**src/rtl/pwm_capture.sv**
```systemverilog
// PWM period/high-time capture, rising edge to rising edge, with a one-entry valid/ready result register.
// Define PWM_CAPTURE_SYNC_EN to insert a 2-flop input synchroniser for asynchronous pwm_in sources.
module pwm_capture #(
    parameter int          CNT_W   = 32,
    parameter int unsigned TIMEOUT = 32'd1 << 20
) (
    input  logic             clk,
    input  logic             rst,
    input  logic             pwm_in,
    input  logic             meas_ready,
    input  logic             clr_overrun,
    output logic             meas_valid,
    output logic [CNT_W-1:0] meas_period,
    output logic [CNT_W-1:0] meas_high,
    output logic             overrun,
    output logic             timeout,
    output logic             idle_level,
    output logic [1:0]       state_dbg    // 0 = IDLE, 1 = HIGH, 2 = LOW
);

    typedef enum logic [1:0] {
        IDLE = 2'd0,
        HIGH = 2'd1,
        LOW  = 2'd2
    } state_t;

    localparam logic [CNT_W-1:0] TIMEOUT_C = CNT_W'(TIMEOUT);
    localparam logic [CNT_W-1:0] ONE_C     = CNT_W'(1);

    state_t           state;
    logic             s;
    logic             prev;
    logic [CNT_W-1:0] period_cnt;
    logic [CNT_W-1:0] high_cnt;
    logic             rise;
    logic             fall;
    logic             publish;
    logic             tmo;

`ifdef PWM_CAPTURE_SYNC_EN
    logic sync_q1;
    logic sync_q2;

    always_ff @(posedge clk) begin
        if (rst) begin
            sync_q1 <= 1'b0;
            sync_q2 <= 1'b0;
        end else begin
            sync_q1 <= pwm_in;
            sync_q2 <= sync_q1;
        end
    end

    assign s = sync_q2;
`else
    assign s = pwm_in;
`endif

    assign rise      = s & ~prev;
    assign fall      = ~s & prev;
    assign publish   = (state == LOW) & rise;
    // A rise on the TIMEOUT-th cycle still closes a valid period, so it beats the timeout.
    assign tmo       = (state != IDLE) & ~rise & (period_cnt == TIMEOUT_C);
    assign state_dbg = state;

    always_ff @(posedge clk) begin
        if (rst) begin
            state      <= IDLE;
            prev       <= 1'b0;
            period_cnt <= '0;
            high_cnt   <= '0;
            timeout    <= 1'b0;
            idle_level <= 1'b0;
        end else begin
            prev    <= s;
            timeout <= 1'b0;
            if (tmo) begin
                timeout    <= 1'b1;
                idle_level <= s;
                state      <= IDLE;
            end else begin
                case (state)
                    IDLE: begin
                        if (rise) begin
                            state      <= HIGH;
                            period_cnt <= ONE_C;
                            high_cnt   <= ONE_C;
                        end
                    end
                    HIGH: begin
                        period_cnt <= period_cnt + ONE_C;
                        if (fall) state    <= LOW;
                        else      high_cnt <= high_cnt + ONE_C;
                    end
                    LOW: begin
                        if (rise) begin
                            state      <= HIGH;
                            period_cnt <= ONE_C;
                            high_cnt   <= ONE_C;
                        end else begin
                            period_cnt <= period_cnt + ONE_C;
                        end
                    end
                    default: state <= IDLE;
                endcase
            end
        end
    end

    // Result register handshake: a transfer happens when meas_valid & meas_ready at a clock
    // edge. Data holds while valid & ~ready; a new publish always wins over the slot, and
    // replacing an unaccepted result raises the sticky overrun flag.
    always_ff @(posedge clk) begin
        if (rst) begin
            meas_valid  <= 1'b0;
            meas_period <= '0;
            meas_high   <= '0;
            overrun     <= 1'b0;
        end else begin
            if (publish) begin
                meas_valid  <= 1'b1;
                meas_period <= period_cnt;
                meas_high   <= high_cnt;
            end else if (meas_valid && meas_ready) begin
                meas_valid <= 1'b0;
            end
            if (publish && meas_valid && !meas_ready) overrun <= 1'b1;
            else if (clr_overrun)                     overrun <= 1'b0;
        end
    end

endmodule

```
**config.mk**
```make
export PLATFORM = ihp-sg13g2
export DESIGN_NAME = pwm_capture
export DESIGN_NICKNAME = d
export VERILOG_FILES = /design/src/rtl/pwm_capture.sv
export SDC_FILE = /design/constraint.sdc
export NUM_CORES = 1
export LEC_CHECK = 0
export ABC_AREA = 1
export BUFFER_PORTS_ARGS = -buffer_cell sg13g2_buf_2
export CORE_UTILIZATION = 52
export CTS_CLUSTER_SIZE = 5
export DETAILED_ROUTE_END_ITERATION = 16
export PLACE_DENSITY = 0.78
export SETUP_SLACK_MARGIN = 0.05
export SYNTH_ARGS = -nofsm -noshare
export SYNTH_HDL_FRONTEND = slang
export SYNTH_SLANG_ARGS = --single-unit
```
**constraint.sdc**
```tcl
create_clock -name clk -period 1.85 [get_ports clk]
set_input_delay 0.37 -clock clk [delete_from_list [all_inputs] [get_ports clk]]
set_output_delay 0.37 -clock clk [all_outputs]
set_load 0.02 [all_outputs]
```
== After elaboration in Yosys (flattened, before gate mapping) ==
Cells that the tools add are included.
Widths: inputs -> output; s select.

* Memory bits (writable): 0
* Memories kept: 0
* Output and inout bits: 70
* Bits in read-only memories: 0
* Input bits: 5
* Word-level logic and storage cells: 56
* Flip-flop bits (word level): 135
* Bits in latches: 0

* Multiply operators: 0
* Magnitude comparators: 0
* Divide/modulo/power cells: 0
* Shift-type cells: 0
* Bitwise logic cells: 9
* Multiplexer cells: 13
* $add $sub $neg: 2
* Eq/ne operators: 7
* Reductions and logical operators: 15

{| class="wikitable"
|+ Operator list
! operator !! number
|-
| $mux 32 || 3
|-
| $pmux 32 s3 || 1
|-
| $add 32x1->32 const B || 2
|-
| $pmux 32 s2 || 1
|-
| $eq 32x21->1 const B || 1
|-
| $reduce_bool 2->1 || 4
|-
| $ne 2x2->1 const B || 3
|-
| $and 1x1->1 || 5
|-
| $mux 1 || 5
|-
| $mux 2 || 2
|-
| $not 1->1 || 4
|-
| $pmux 2 s2 || 1
|-
| $reduce_and 4->1 || 1
|-
| $reduce_or 2->1 || 2
|-
| $logic_and 1x1->1 || 3
|-
| $reduce_and 3->1 || 1
|-
| $reduce_bool 3->1 || 1
|-
| $eq 2x1->1 const B || 1
|-
| $eq 2x2->1 const B || 1
|-
| $logic_not 2->1 || 1
|-
| $ne 2x1->1 const B || 1
|-
| $reduce_and 2->1 || 1
|-
| $logic_not 1->1 || 1
|}

== Longest topological paths before layout ==
Gate-level depths: netlist of run 1.

* Depth in word-level cells: 7
* Gate-level depth with buffers: 23
* Mapped depth without buffers: 23

== Worst setup path after synthesis of run 1 ==
OpenSTA, ideal clock, no wires.

* Path kind: input -> register
* Start: input port pwm_in
* End: register high_cnt[24]
* Slack: -5 ps
* Required time: 1727 ps
* Setup time: 123 ps
* Buffers on the path: 0
* Stages: 10
* Arrival: 1731 ps
* Cells stage by stage: nand2_2 a21oi_1 nand4_1 nor3_2 nand4_1 nor3_2 nand4_1 nor3_2 nand3_1 a21oi_1

* Longest elaborated chain between the ends: 6
* Elaborated cells on any way between the ends: 10
* Classes of those cells: eq/ne (2); bitwise (7); reduce/logical (1)

{| class="wikitable"
|+ Ends and longest elaborated chain
! element !! line !! text
|-
| from (decl) || 9 || <nowiki>input logic pwm_in,</nowiki>
|-
| $and 1x1->1 || 59 || <nowiki>assign rise = s & ~prev;</nowiki>
|-
| $not 1->1 || 63 || <nowiki>assign tmo = (state != IDLE) & ~rise & (period_cnt == TIMEOUT_C);</nowiki>
|-
| $and 1x1->1 (2 in series) || 63 ||
|-
| $not 1->1 (no line) || n/a ||
|-
| $reduce_and 4->1 (no line) * || n/a ||
|-
| to (signal assigned) || 93 || <nowiki>else high_cnt <= high_cnt + ONE_C;</nowiki>
|-
| to (decl) || 34 || <nowiki>logic [CNT_W-1:0] high_cnt;</nowiki>
|}

Every way passes the cells marked *; elsewhere a longest branch is shown, timed or not.
A chain may end at the register's enable or synchronous reset.

== Worst setup path in the final report of run 1 ==
* Start: register period_cnt[6]
* End: register high_cnt[23]

* Longest elaborated chain between the ends: 4

{| class="wikitable"
|+ Ends and longest elaborated chain
! element !! line !! text
|-
| from (decl) || 33 || <nowiki>logic [CNT_W-1:0] period_cnt;</nowiki>
|-
| from (signal assigned) || 91 || <nowiki>period_cnt <= period_cnt + ONE_C;</nowiki>
|-
| from (signal assigned) || 101 || <nowiki>period_cnt <= period_cnt + ONE_C;</nowiki>
|-
| $eq 32x21->1 || 63 ||
|-
| $and 1x1->1 || 63 ||
|-
| $not 1->1 (no line) || n/a ||
|-
| $reduce_and 4->1 (no line) || n/a ||
|}

Every way passes these cells.

==> reports/qor.tcl, run 1 <==
set qor(setup_violations_final) 11
set qor(antenna-diode-count) 0
set qor(clock-sinks) 135
set qor(placement.io_buffers) 74
set qor(width_of_the_die_um) 181
set qor(critical_path_arrival_ns) 2.15
set qor(max-slew-margin-rel) 0.897
set qor(layout-area-overhead-vs-synth_pct) 40.6
set qor(synth.ff_latch_count) 135
set qor(holdBufCountCts) 0
set qor(die_area_sq_um) 32600
set qor(net_count_reported_at_finish) 1056
set qor(static-leakage-power_nw) 442
set qor(worst_pin_slew_ns) 0.259
set qor(clock_tree.htree_level_count) 5
set qor(setup_total_negative_slack_ns) -0.191
set qor(detailedPlace.worstSlack_ns) -0.0772
set qor(finalClockSkew_ns) 0.0105
set qor(max_cap_violations) 0
set qor(drt-vias-per-instance) 5.33
set qor(clock_tree.buffer_depth) 3
set qor(synth_top_area_cell) {sg13g2_dfrbpq_1}
set qor(ys_dominant_reg_cell) {sg13g2_dfrbpq_1}
set qor(postSynthCellCount) 679
set qor(finalMaxSlewViolations) 0
set qor(timing.final.hold_violations) 0
set qor(globalRoute.totalOverflow) 0
set qor(gpl.final_weighted_congestion) 0.504
set qor(groute.layer.metal2.usage) 0.230
set qor(outcome) {finished, violations left}
set qor(design.core.area_sq_um) 20800
set qor(place.detailed.hpwl_um) 15300
set qor(critPathRequiredTime_ns) 2.10
set qor(root_buffer) {sg13g2_buf_8}
set qor(drv_fanout) 1
set qor(grt_first_pass_wirelength_um) 34200
set qor(tapCellCount) 0
set qor(die_height_um) 181
set qor(post_synth_most_frequent_cells) {135 x sg13g2_dfrbpq_1, 99 x sg13g2_inv_1, 86 x sg13g2_nor2_1}
set qor(grt_util_all_layers) 0.0891
set qor(clk_latency_ns) 0.37
set qor(grt_setup_unrepaired) {true}
set qor(netlist-cell-type-count) 27
set qor(drt-pass1-iter-count) 5
set qor(worstHoldPathType) {in2reg}
set qor(globalRoutemetal3Util) 0.136
set qor(critPathKind) {reg2reg}
set qor(max_freq_ghz) 0.528
set qor(postRouteAntennaNets) 0
set qor(number_of_rows_in_the_core_area) 38
set qor(antenna_violations_before_repair) 0
set qor(mappedNetlistArea_sq_um) 11000
set qor(number_of_placed_instances_taps_included) 955
set qor(ir_worst_vdd_uv) 8170
set qor(post_drt_wl_per_cell_um) 21.7
set qor(initialDrtViolationCount) 381
set qor(grt_pass1_vias) 5408
set qor(yosysWarningCount) 1
set qor(failed_checks) {max-fanout violations, negative setup slack}
set qor(power_per_unit_of_standard_cell_area_nw_per_um2) 503
set qor(cts_made_buffers) 49
set qor(worst-path-max-fanout) 3
set qor(period_minus_slack_ns) 1.89
set qor(final-instance-count-excl-fill) 1056
set qor(final_cycle_share) 1.02
set qor(postRouteWirelength_um) 22900
set qor(num_vias) 5628
set qor(yosys.cell_count.top_type) {sg13g2_dfrbpq_1}
set qor(detail_route.drc_violations) 0
set qor(ioPinCount) 75
set qor(cp-start-kind) {register}
set qor(clkSlewWorstSetupHoldPaths_ns) 0.03
set qor(postSynthAreaPerCell_sq_um) 16.2
set qor(utilization) 0.744
set qor(globalRoutemetal4Util) 0.000957
set qor(setup.worst_path.end_class) {register}
set qor(synth.yosys.seq_area_share) 0.600
set qor(final_layout_size_suffix_gt1_frac) 0.235
set qor(grt_start_max_net_pins) 17
set qor(post_synth_main_area_contributors) {sg13g2_dfrbpq_1 60%, sg13g2_a21oi_1 6.8%, sg13g2_o21ai_1 6.2%}
set qor(tritoncts) {built}
set qor(grt_most_used_layer) {Metal2}
set qor(synth_top_area_share) 0.600
set qor(fin_worst_setup_slack_ns) -0.0424
set qor(floorplan.initialDensity) 0.529
layout make-up:
type / count / area [sq um]
flip-flops and latches: 135 / 6640
fillers: 907 / 5320
multi-input cells: 411 / 3850
repair buffers: 216 / 1870
clock buffers: 49 / 1500
tie cells: 135 / 980
inverters: 103 / 615
clock inverters: 7 / 38.1
power breakdown:
| group | switching [W] | internal [W] | total [W] |
|---|---|---|---|
| clock network | 0.00106 | 0.00257 | 0.00363 |
| logic | 0.000137 | 0.0000455 | 0.000183 |
| registers | 0.00000880 | 0.00398 | 0.00399 |
path summary, 6_finish.rpt:
check                           depth (start not counted)           end  slack [ns]          start
worst max-delay path                                   15  high_cnt[23]       -0.04  period_cnt[6]
worst min-delay path                                    2       overrun        0.18            rst
worst max register to register                         15  high_cnt[23]       -0.04  period_cnt[6]
worst min register to register                          2  meas_high[2]        0.30    high_cnt[2]
layout by cell type, fill, tap and decap left out, types with 2 or more instances in the layout:
| cell | netlist | routed |
|---|---|---|
| sg13g2_inv_4 | 1 | 2 |
| sg13g2_buf_16 | 0 | 16 |
| sg13g2_o21ai_1 | 75 | 75 |
| sg13g2_buf_4 | 0 | 2 |
| sg13g2_dfrbpq_2 | 0 | 17 |
| sg13g2_a21oi_2 | 1 | 3 |
| sg13g2_nor2_2 | 2 | 22 |
| sg13g2_nand2_1 | 42 | 31 |
| sg13g2_buf_2 | 0 | 93 |
| sg13g2_nand4_1 | 14 | 14 |
| sg13g2_nor3_2 | 5 | 14 |
| sg13g2_a221oi_1 | 2 | 2 |
| sg13g2_nand3_1 | 13 | 13 |
| sg13g2_and2_1 | 2 | 2 |
| sg13g2_nand2_2 | 5 | 16 |
| sg13g2_dfrbpq_1 | 135 | 118 |
| sg13g2_nor4_2 | 0 | 3 |
| sg13g2_inv_2 | 3 | 17 |
| sg13g2_tiehi | 1 | 135 |
| sg13g2_buf_8 | 0 | 40 |
| sg13g2_a21oi_1 | 83 | 81 |
| sg13g2_nor2b_1 | 9 | 8 |
| sg13g2_nand2b_1 | 4 | 3 |
| sg13g2_and3_1 | 3 | 3 |
| sg13g2_nor4_1 | 5 | 2 |
| sg13g2_nor3_1 | 56 | 47 |
| sg13g2_buf_1 | 29 | 114 |
| sg13g2_nor2_1 | 86 | 66 |
| sg13g2_inv_1 | 99 | 90 |
worst max-delay path: stages, from the launching register on:
cell	delay (ns)
sg13g2_dfrbpq_2	0.20
sg13g2_buf_8	0.08
sg13g2_nor2_2	0.03
sg13g2_nand3_1	0.06
sg13g2_nor2_1	0.05
sg13g2_nor2b_2	0.09
sg13g2_nand2_2	0.05
sg13g2_nand4_1	0.17
sg13g2_nor3_2	0.13
sg13g2_nand4_1	0.17
sg13g2_nor3_2	0.14
sg13g2_nand4_1	0.19
sg13g2_nor3_2	0.18
sg13g2_nand3_1	0.14
sg13g2_nand2_1	0.06
sg13g2_nor2b_1	0.04
routing by layer:
layer   up-vias  routed length [um]
Metal1     2974                   -
Metal2     2467               12300
Metal3      184                9520
Metal4        3                1030
Metal5        -                  24
cells by family (layout without fill, tap and decap cells):
group | after synthesis | in the layout | synth area share
AO/OA/AOI/OAI | 163 | 163 | 0.136
buffers and inverters | 132 | 375 | 0.0709
flip-flops | 135 | 135 | 0.600
AND/OR/NAND/NOR | 247 | 247 | 0.191
XOR/XNOR | 1 | 1 | 0.00132
other | 1 | 135 | 0.000658
per-stage QoR:
step	hold slack (ns)	power (W)	instance area (sq um)
2_1_floorplan	0.264	0.00413	12000
3_3_place_gp	0.284	0.00419	13200
3_5_place_dp	0.292	0.00419	13200
4_1_cts	0.155	0.00781	15000
5_1_grt	0.144	0.00801	15500
6_report	0.176	0.00780	15500
sequential cells by signal, indices dropped and copies added (netlist names), 2 cells and up:
signal and count:
high_cnt 32, meas_high 32, period_cnt 32, meas_period 32
state_dbg 2
repair_timing:
item / in CTS / in global routing
resized for setup: 15 / 86
setup buffers: 14 / 35
pin swaps: 4 / 30
setup endpoints to repair: 5 / 29
(Power assumes the default switching activity.)
==> run 2, diff against run 1 <==
==> constraint.sdc (replaced) <==
create_clock -name clk -period 1.6 [get_ports clk]
set_input_delay 0.32 -clock clk [delete_from_list [all_inputs] [get_ports clk]]
set_output_delay 0.32 -clock clk [all_outputs]
set_load 0.005 [all_outputs]
==> reports/qor.tcl, run 2 (synthesis results as in run 1) <==
set qor(outcome) {finished, violations left} ;# unchanged
set qor(failed_checks) {max-fanout violations, negative setup slack} ;# unchanged
set qor(detailedPlace.worstSlack_ns) -0.229 ;# was -0.0772 ns
set qor(die_area_sq_um) 32600 ;# unchanged
set qor(initialDrtViolationCount) 715 ;# was 381
set qor(critical_path_s_top_delay_family) {simple AND/OR/NAND/NOR gates} ;# unchanged
set qor(switching_power_w) 0.00158 ;# was 0.00120 W
set qor(final-instance-count-excl-fill) 1177 ;# was 1056
set qor(postRouteWirelength_um) 33800 ;# was 22900 um
set qor(slowest_cell_on_the_critical_path) {sg13g2_dfrbpq_2} ;# unchanged
set qor(grt_first_pass_wirelength_um) 40900 ;# was 34200 um
set qor(ioPinCount) 75 ;# unchanged
set qor(timing.final.hold_violations) 0 ;# unchanged
set qor(layout.cells.most_common) {sg13g2_buf_1} ;# was sg13g2_tiehi
set qor(grt_setup_unrepaired) {true} ;# unchanged
set qor(worst-path-max-fanout) 2 ;# was 3
set qor(design.core.area_sq_um) 20800 ;# unchanged
set qor(net_count_reported_at_finish) 1175 ;# was 1056
set qor(drt-pass1-iter-count) 5 ;# unchanged
set qor(layout-area-overhead-vs-synth_pct) 54.7 ;# was 40.6%
set qor(antenna_violations_before_repair) 0 ;# unchanged
set qor(post-route-cell-area_sq_um) 17100 ;# was 15500 sq um
set qor(placement.io_buffers) 74 ;# unchanged
set qor(fin_worst_setup_slack_ns) -0.526 ;# was -0.0424 ns
set qor(n_fill_cell) 677 ;# was 907
set qor(timing.critical_path.slowest_cell_delay_ns) 0.21 ;# was 0.20 ns
set qor(critPathRequiredTime_ns) 1.85 ;# was 2.10 ns
set qor(root_buffer) {sg13g2_buf_8} ;# unchanged
set qor(layout.cells.most_common_list) {194 x sg13g2_buf_1, 135 x sg13g2_tiehi, 123 x sg13g2_buf_2} ;# was 135 x sg13g2_tiehi, 118 x sg13g2_dfrbpq_1, 114 x sg13g2_buf_1
set qor(drt-vias-per-instance) 6.08 ;# was 5.33
set qor(finalClockSkew_ns) 0.0284 ;# was 0.0105 ns
set qor(num_vias) 7151 ;# was 5628
set qor(globalRoute.totalOverflow) 0 ;# unchanged
set qor(grt_pass1_vias) 6180 ;# was 5408
set qor(total_power_w) 0.00929 ;# was 0.00780 W
set qor(clock_tree.htree_level_count) 5 ;# unchanged
set qor(place.detailed.hpwl_um) 15600 ;# was 15300 um
set qor(power_per_unit_of_standard_cell_area_nw_per_um2) 544 ;# was 503 nW/um^2
set qor(grt_util_all_layers) 0.108 ;# was 0.0891
set qor(period_minus_slack_ns) 2.13 ;# was 1.89 ns
set qor(critical_path.cell_chain) {nand2_2 > nor2_2 > nand3_1 > nor3_2 > nand4_1 > nor3_2 > nand4_1 > nor3_2 > nand4_1 > buf_1 > nor3_2 > nand3_1 > nand2_1 > nand2_1 > nor2b_1} ;# was buf_8 > nor2_2 > nand3_1 > nor2_1 > nor2b_2 > nand2_2 > nand4_1 > nor3_2 > nand4_1 > nor3_2 > nand4_1 > nor3_2 > nand3_1 > nand2_1 > nor2b_1
set qor(switching_share) 0.170 ;# was 0.154
set qor(power.clock.fraction) 0.469 ;# was 0.465
set qor(worst_pin_slew_ns) 0.378 ;# was 0.259 ns
set qor(static-leakage-power_nw) 397 ;# was 442 nW
set qor(max_freq_ghz) 0.470 ;# was 0.528 GHz
set qor(cp-start-kind) {register} ;# unchanged
set qor(power_frac_comb) 0.034 ;# was 0.023
set qor(placed_cell_area_sq_um) 13800 ;# was 13200 sq um
set qor(post_drt_wl_per_cell_um) 28.7 ;# was 21.7 um
set qor(detail_route.drc_violations) 0 ;# unchanged
set qor(antenna-diode-count) 0 ;# unchanged
set qor(final_layout_size_suffix_gt1_frac) 0.305 ;# was 0.235
set qor(worstHoldPathType) {in2reg} ;# unchanged
set qor(drv_fanout) 1 ;# unchanged
set qor(die_height_um) 181 ;# unchanged
set qor(path_buf_inv) 1 ;# unchanged
set qor(final_cycle_share) 1.33 ;# was 1.02
set qor(tapCellCount) 0 ;# unchanged
set qor(number_of_rows_in_the_core_area) 38 ;# unchanged
set qor(cts_made_buffers) 49 ;# unchanged
set qor(clk_latency_ns) 0.38 ;# was 0.37 ns
set qor(clock_tree.buffer_depth) 3 ;# unchanged
set qor(critical_path_arrival_ns) 2.37 ;# was 2.15 ns
set qor(max_cap_violations) 0 ;# unchanged
set qor(tritoncts) {built} ;# unchanged
set qor(setup.worst_path.end_class) {register} ;# unchanged
set qor(postRouteAntennaNets) 0 ;# unchanged
set qor(worst_path_most_repeated_cell) {sg13g2_nor3_2}
set qor(gpl.final_weighted_congestion) 0.505 ;# was 0.504
set qor(share_seq_of_total_power) 0.497 ;# was 0.512
set qor(critPathKind) {reg2reg} ;# unchanged
set qor(clock-sinks) 135 ;# unchanged
set qor(intPower_w) 0.00770 ;# was 0.00660 W
set qor(ir_worst_vdd_uv) 8920 ;# was 8170 uV
set qor(grt_start_max_net_pins) 17 ;# unchanged
set qor(max-slew-margin-rel) 0.849 ;# was 0.897
set qor(setup_violations_final) 48 ;# was 11
set qor(clkSlewWorstSetupHoldPaths_ns) 0.03 ;# about the same
set qor(number_of_placed_instances_taps_included) 1021 ;# was 955
set qor(floorplan.initialDensity) 0.529 ;# unchanged
set qor(width_of_the_die_um) 181 ;# unchanged
set qor(finalMaxSlewViolations) 0 ;# unchanged
## run 2: area by class of cell
class,instances,area [sq um],share of cell area
flip-flops and latches,135,6640,0.389
multi-input cells,411,4180,0.245
repair buffers,335,3050,0.179
clock buffers,51,1520,0.0890
tie cells,135,980,0.0574
inverters,103,653,0.0383
clock inverters,7,38.1,0.00223
## run 2: timing repair
action | in CTS | in global routing
hold buffers | 0 | 0
pin swaps | 34 | 57
endpoints found under the setup margin | 38 | 61
setup buffers | 73 | 62
gates resized for setup | 70 | 134
## run 2: metrics by stage
stage                     TNS (ns)  hold slack (ns)   util
after floorplan             -0.952            0.264      -
after global placement       -1.77            0.291  0.663
after detailed placement     -3.13            0.296  0.663
after CTS                    -3.21           0.0988  0.776
after global routing        -17.90           0.0665  0.819
final                       -12.64            0.123  0.819
## run 2: layer usage
metal   vias to the layer above  routed length (um)  global-route usage  part of all wire
Metal3                      552               12900               0.152              0.38
Metal1                     3222                   -                   -                 -
Metal2                     3373               16800               0.290              0.50
Metal4                        4                4070             0.00438              0.12
Metal5                        -                  13                   0           0.00038
## run 2: power groups by stage
stage | combinational, W | clock [W] | sequential (W)
2_1_floorplan | 0.000117 | 0 | 0.00465
5_1_grt | 0.000338 | 0.00453 | 0.00461
4_1_cts | 0.000219 | 0.00426 | 0.00461
3_3_place_gp | 0.000201 | 0 | 0.00465
6_report | 0.000317 | 0.00436 | 0.00461
3_5_place_dp | 0.000204 | 0 | 0.00465
## run 2: path summary, 6_finish.rpt
| path | start | cells after the start | to | slack, ns |
|---|---|---|---|---|
| max | period_cnt[2] | 15 | period_cnt[31] | -0.53 |
| min | rst | 2 | overrun | 0.12 |
| max reg2reg | period_cnt[2] | 15 | period_cnt[31] | -0.53 |
| min reg2reg | overrun | 2 | overrun | 0.31 |
==> run 3, diff against run 2 <==
--- a/config.mk
+++ b/config.mk
@@ -11,7 +11,9 @@
 export CTS_CLUSTER_SIZE = 5
 export DETAILED_ROUTE_END_ITERATION = 16
 export PLACE_DENSITY = 0.78
+export RECOVER_POWER = 25
 export SETUP_SLACK_MARGIN = 0.05
+export SKIP_LAST_GASP = 1
 export SYNTH_ARGS = -nofsm -noshare
 export SYNTH_HDL_FRONTEND = slang
 export SYNTH_SLANG_ARGS = --single-unit
==> reports/qor.tcl, run 3 (synthesis results as in run 1) <==
set qor(max_cap_violations) 0 ;# unchanged
set qor(drt-pass1-iter-count) 5 ;# unchanged
set qor(grt_setup_unrepaired) {true} ;# unchanged
set qor(crit_reg_reg_endpoint) {period_cnt[31]} ;# unchanged
set qor(finalClockSkew_ns) 0.0193 ;# was 0.0284 ns
set qor(grt_first_pass_wirelength_um) 40300 ;# was 40900 um
set qor(postRouteWirelength_um) 30600 ;# was 33800 um
set qor(clock_tree.buffer_depth) 3 ;# unchanged
set qor(clock-sinks) 135 ;# unchanged
set qor(number_of_rows_in_the_core_area) 38 ;# unchanged
set qor(critical_path_arrival_ns) 2.30 ;# was 2.37 ns
set qor(place.detailed.hpwl_um) 15600 ;# unchanged
set qor(finalMaxSlewViolations) 0 ;# unchanged
set qor(post_drt_wl_per_cell_um) 26.5 ;# was 28.7 um
set qor(finalHoldWorstSlack_ns) 0.137 ;# was 0.123 ns
set qor(final_layout_size_suffix_gt1_frac) 0.261 ;# was 0.305
set qor(die_height_um) 181 ;# unchanged
set qor(detail_route.drc_violations) 0 ;# unchanged
set qor(max_freq_ghz) 0.485 ;# was 0.470 GHz
set qor(failed_checks) {max-fanout violations, negative setup slack} ;# unchanged
set qor(period_minus_slack_ns) 2.06 ;# was 2.13 ns
set qor(layout-area-overhead-vs-synth_pct) 51.8 ;# was 54.7%
set qor(setup.worst_path.end_class) {register} ;# unchanged
set qor(ioPinCount) 75 ;# unchanged
set qor(share_seq_of_total_power) 0.498 ;# was 0.497
set qor(num_vias) 6845 ;# was 7151
set qor(static-leakage-power_nw) 405 ;# was 397 nW
set qor(ir_worst_vdd_uv) 14700 ;# was 8920 uV
set qor(grt_pass1_vias) 6159 ;# was 6180
set qor(switching_power_w) 0.00154 ;# was 0.00158 W
set qor(max-slew-margin-rel) 0.871 ;# was 0.849
set qor(timing.final.hold_violations) 0 ;# unchanged
set qor(globalRoute.totalOverflow) 0 ;# unchanged
set qor(final_cycle_share) 1.29 ;# was 1.33
set qor(floorplan.initialDensity) 0.529 ;# unchanged
set qor(die_area_sq_um) 32600 ;# unchanged
set qor(power.clock.fraction) 0.467 ;# was 0.469
set qor(antenna_violations_before_repair) 0 ;# unchanged
set qor(width_of_the_die_um) 181 ;# unchanged
set qor(postRouteAntennaNets) 0 ;# unchanged
set qor(critPathKind) {reg2reg} ;# unchanged
set qor(placement.io_buffers) 74 ;# unchanged
set qor(power_frac_comb) 0.035 ;# was 0.034
set qor(layout.cells.most_common) {sg13g2_buf_1} ;# unchanged
set qor(worstHoldPathCells) 2 ;# unchanged
set qor(r2r.worst_path.cells) 15 ;# unchanged
set qor(clk_latency_ns) 0.38 ;# about the same
set qor(antenna-diode-count) 0 ;# unchanged
set qor(design.core.area_sq_um) 20800 ;# unchanged
set qor(timing.rr.start) {period_cnt[6]} ;# was period_cnt[2]
set qor(clkSlewWorstSetupHoldPaths_ns) 0.03 ;# about the same
set qor(min_from) {rst} ;# unchanged
set qor(fin_worst_setup_slack_ns) -0.462 ;# was -0.526 ns
set qor(net_count_reported_at_finish) 1153 ;# was 1175
set qor(cts_made_buffers) 49 ;# unchanged
set qor(setup_violations_final) 45 ;# was 48
set qor(cp-start-kind) {register} ;# unchanged
set qor(tritoncts) {built} ;# unchanged
set qor(grt_start_max_net_pins) 17 ;# unchanged
set qor(initialDrtViolationCount) 583 ;# was 715
set qor(root_buffer) {sg13g2_buf_8} ;# unchanged
set qor(switching_share) 0.166 ;# was 0.170
set qor(worst_pin_slew_ns) 0.322 ;# was 0.378 ns
set qor(gpl.final_weighted_congestion) 0.505 ;# unchanged
set qor(outcome) {finished, violations left} ;# unchanged
set qor(drt-vias-per-instance) 5.93 ;# was 6.08
set qor(worstHoldPathType) {in2reg} ;# unchanged
set qor(grt_util_all_layers) 0.106 ;# was 0.108
set qor(power_per_unit_of_standard_cell_area_nw_per_um2) 553 ;# was 544 nW/um^2
set qor(layout.cells.most_common_list) {219 x sg13g2_buf_1, 135 x sg13g2_tiehi, 122 x sg13g2_dfrbpq_1} ;# was 194 x sg13g2_buf_1, 135 x sg13g2_tiehi, 123 x sg13g2_buf_2
set qor(drv_fanout) 1 ;# unchanged
set qor(utilization) 0.804 ;# was 0.819
set qor(critPathRequiredTime_ns) 1.84 ;# was 1.85 ns
set qor(setup_total_negative_slack_ns) -9.58 ;# was -12.64 ns
set qor(worstHoldEndpoint) {overrun} ;# unchanged
set qor(clock_tree.htree_level_count) 5 ;# unchanged
set qor(tapCellCount) 0 ;# unchanged
set qor(worst-path-max-fanout) 2 ;# unchanged
set qor(intPower_w) 0.00772 ;# was 0.00770 W
set qor(reg2reg_setup_slack_ns) -0.46 ;# was -0.53 ns
[run 3: changes by cell type in the layout (fill, tap and decap cells not counted), moves of 2 or more]
cell           previous run  this run
sg13g2_nor2_1            41        47
sg13g2_buf_8             47        40
sg13g2_inv_8              3         1
sg13g2_buf_2            123        80
sg13g2_nor2_2            47        41
sg13g2_buf_16            20        22
sg13g2_buf_1            194       219
[run 3: what timing repair did]
| item | CTS | global route |
|---|---|---|
| pin swaps | 31 | 51 |
| setup buffers | 73 | 56 |
| hold buffers | 0 | 0 |
| setup endpoints to repair | 38 | 61 |
| gates resized for setup | 65 | 115 |
[run 3: through the flow]
step	setup WS [ns]	area, sq um	power [W]	instances
2_1_floorplan	-0.205	12100	0.00477	813
3_3_place_gp	-0.139	13800	0.00485	1021
3_5_place_dp	-0.229	13800	0.00485	1021
4_1_cts	-0.182	16100	0.00909	1151
5_1_grt	-0.536	16700	0.00945	1155
6_report	-0.462	16700	0.00926	1155
[run 3: final cells by class]
class | instances | area (sq um)
sequential | 135 | 6640
inverter | 103 | 630
multi-input combinational | 411 | 4150
timing repair buffer | 313 | 2780
clock inverter | 7 | 38.1
tie | 135 | 980
clock buffer | 51 | 1520
fill | 723 | 4090
[run 3: critical path, stage by stage (launching register included)]
cell and delay [ns]:
sg13g2_dfrbpq_2 0.19, sg13g2_nand2_2 0.07, sg13g2_nor2_2 0.06, sg13g2_nand3_1 0.15
sg13g2_nor3_2 0.12, sg13g2_nand4_1 0.17, sg13g2_nor3_2 0.18, sg13g2_nand4_1 0.20
sg13g2_nor3_2 0.15, sg13g2_nand4_1 0.15, sg13g2_buf_1 0.11, sg13g2_nor3_2 0.10
sg13g2_nand3_1 0.11, sg13g2_nand2_1 0.05, sg13g2_nand2_1 0.05, sg13g2_nor2b_1 0.07
[run 3: worst max-delay path by stage]
stage	startpoint	to	slack, ns	cells past startpoint
after floorplan	pwm_in	high_cnt[24]	-0.20	10
after global placement	pwm_in	high_cnt[22]	-0.14	14
after detailed placement	period_cnt[4]	period_cnt[27]	-0.23	13
after CTS	period_cnt[4]	period_cnt[29]	-0.18	13
after global routing	period_cnt[6]	period_cnt[24]	-0.54	14
final	period_cnt[6]	period_cnt[31]	-0.46	15
[run 3: layer usage]
layer,wire [um],track usage,up-vias
Metal1,-,-,3183
Metal2,15700,0.283,3196
Metal3,11700,0.152,456
Metal4,3180,0.00506,10
Metal5,57,0,-
[run 3: power by group through the flow]
stage / registers [W] / logic [W] / clock network (W)
after floorplan: 0.00465 / 0.000117 / 0
final: 0.00461 / 0.000321 / 0.00432
after global routing: 0.00461 / 0.000346 / 0.00449
after global placement: 0.00465 / 0.000201 / 0
after detailed placement: 0.00465 / 0.000204 / 0
after CTS: 0.00461 / 0.000218 / 0.00426
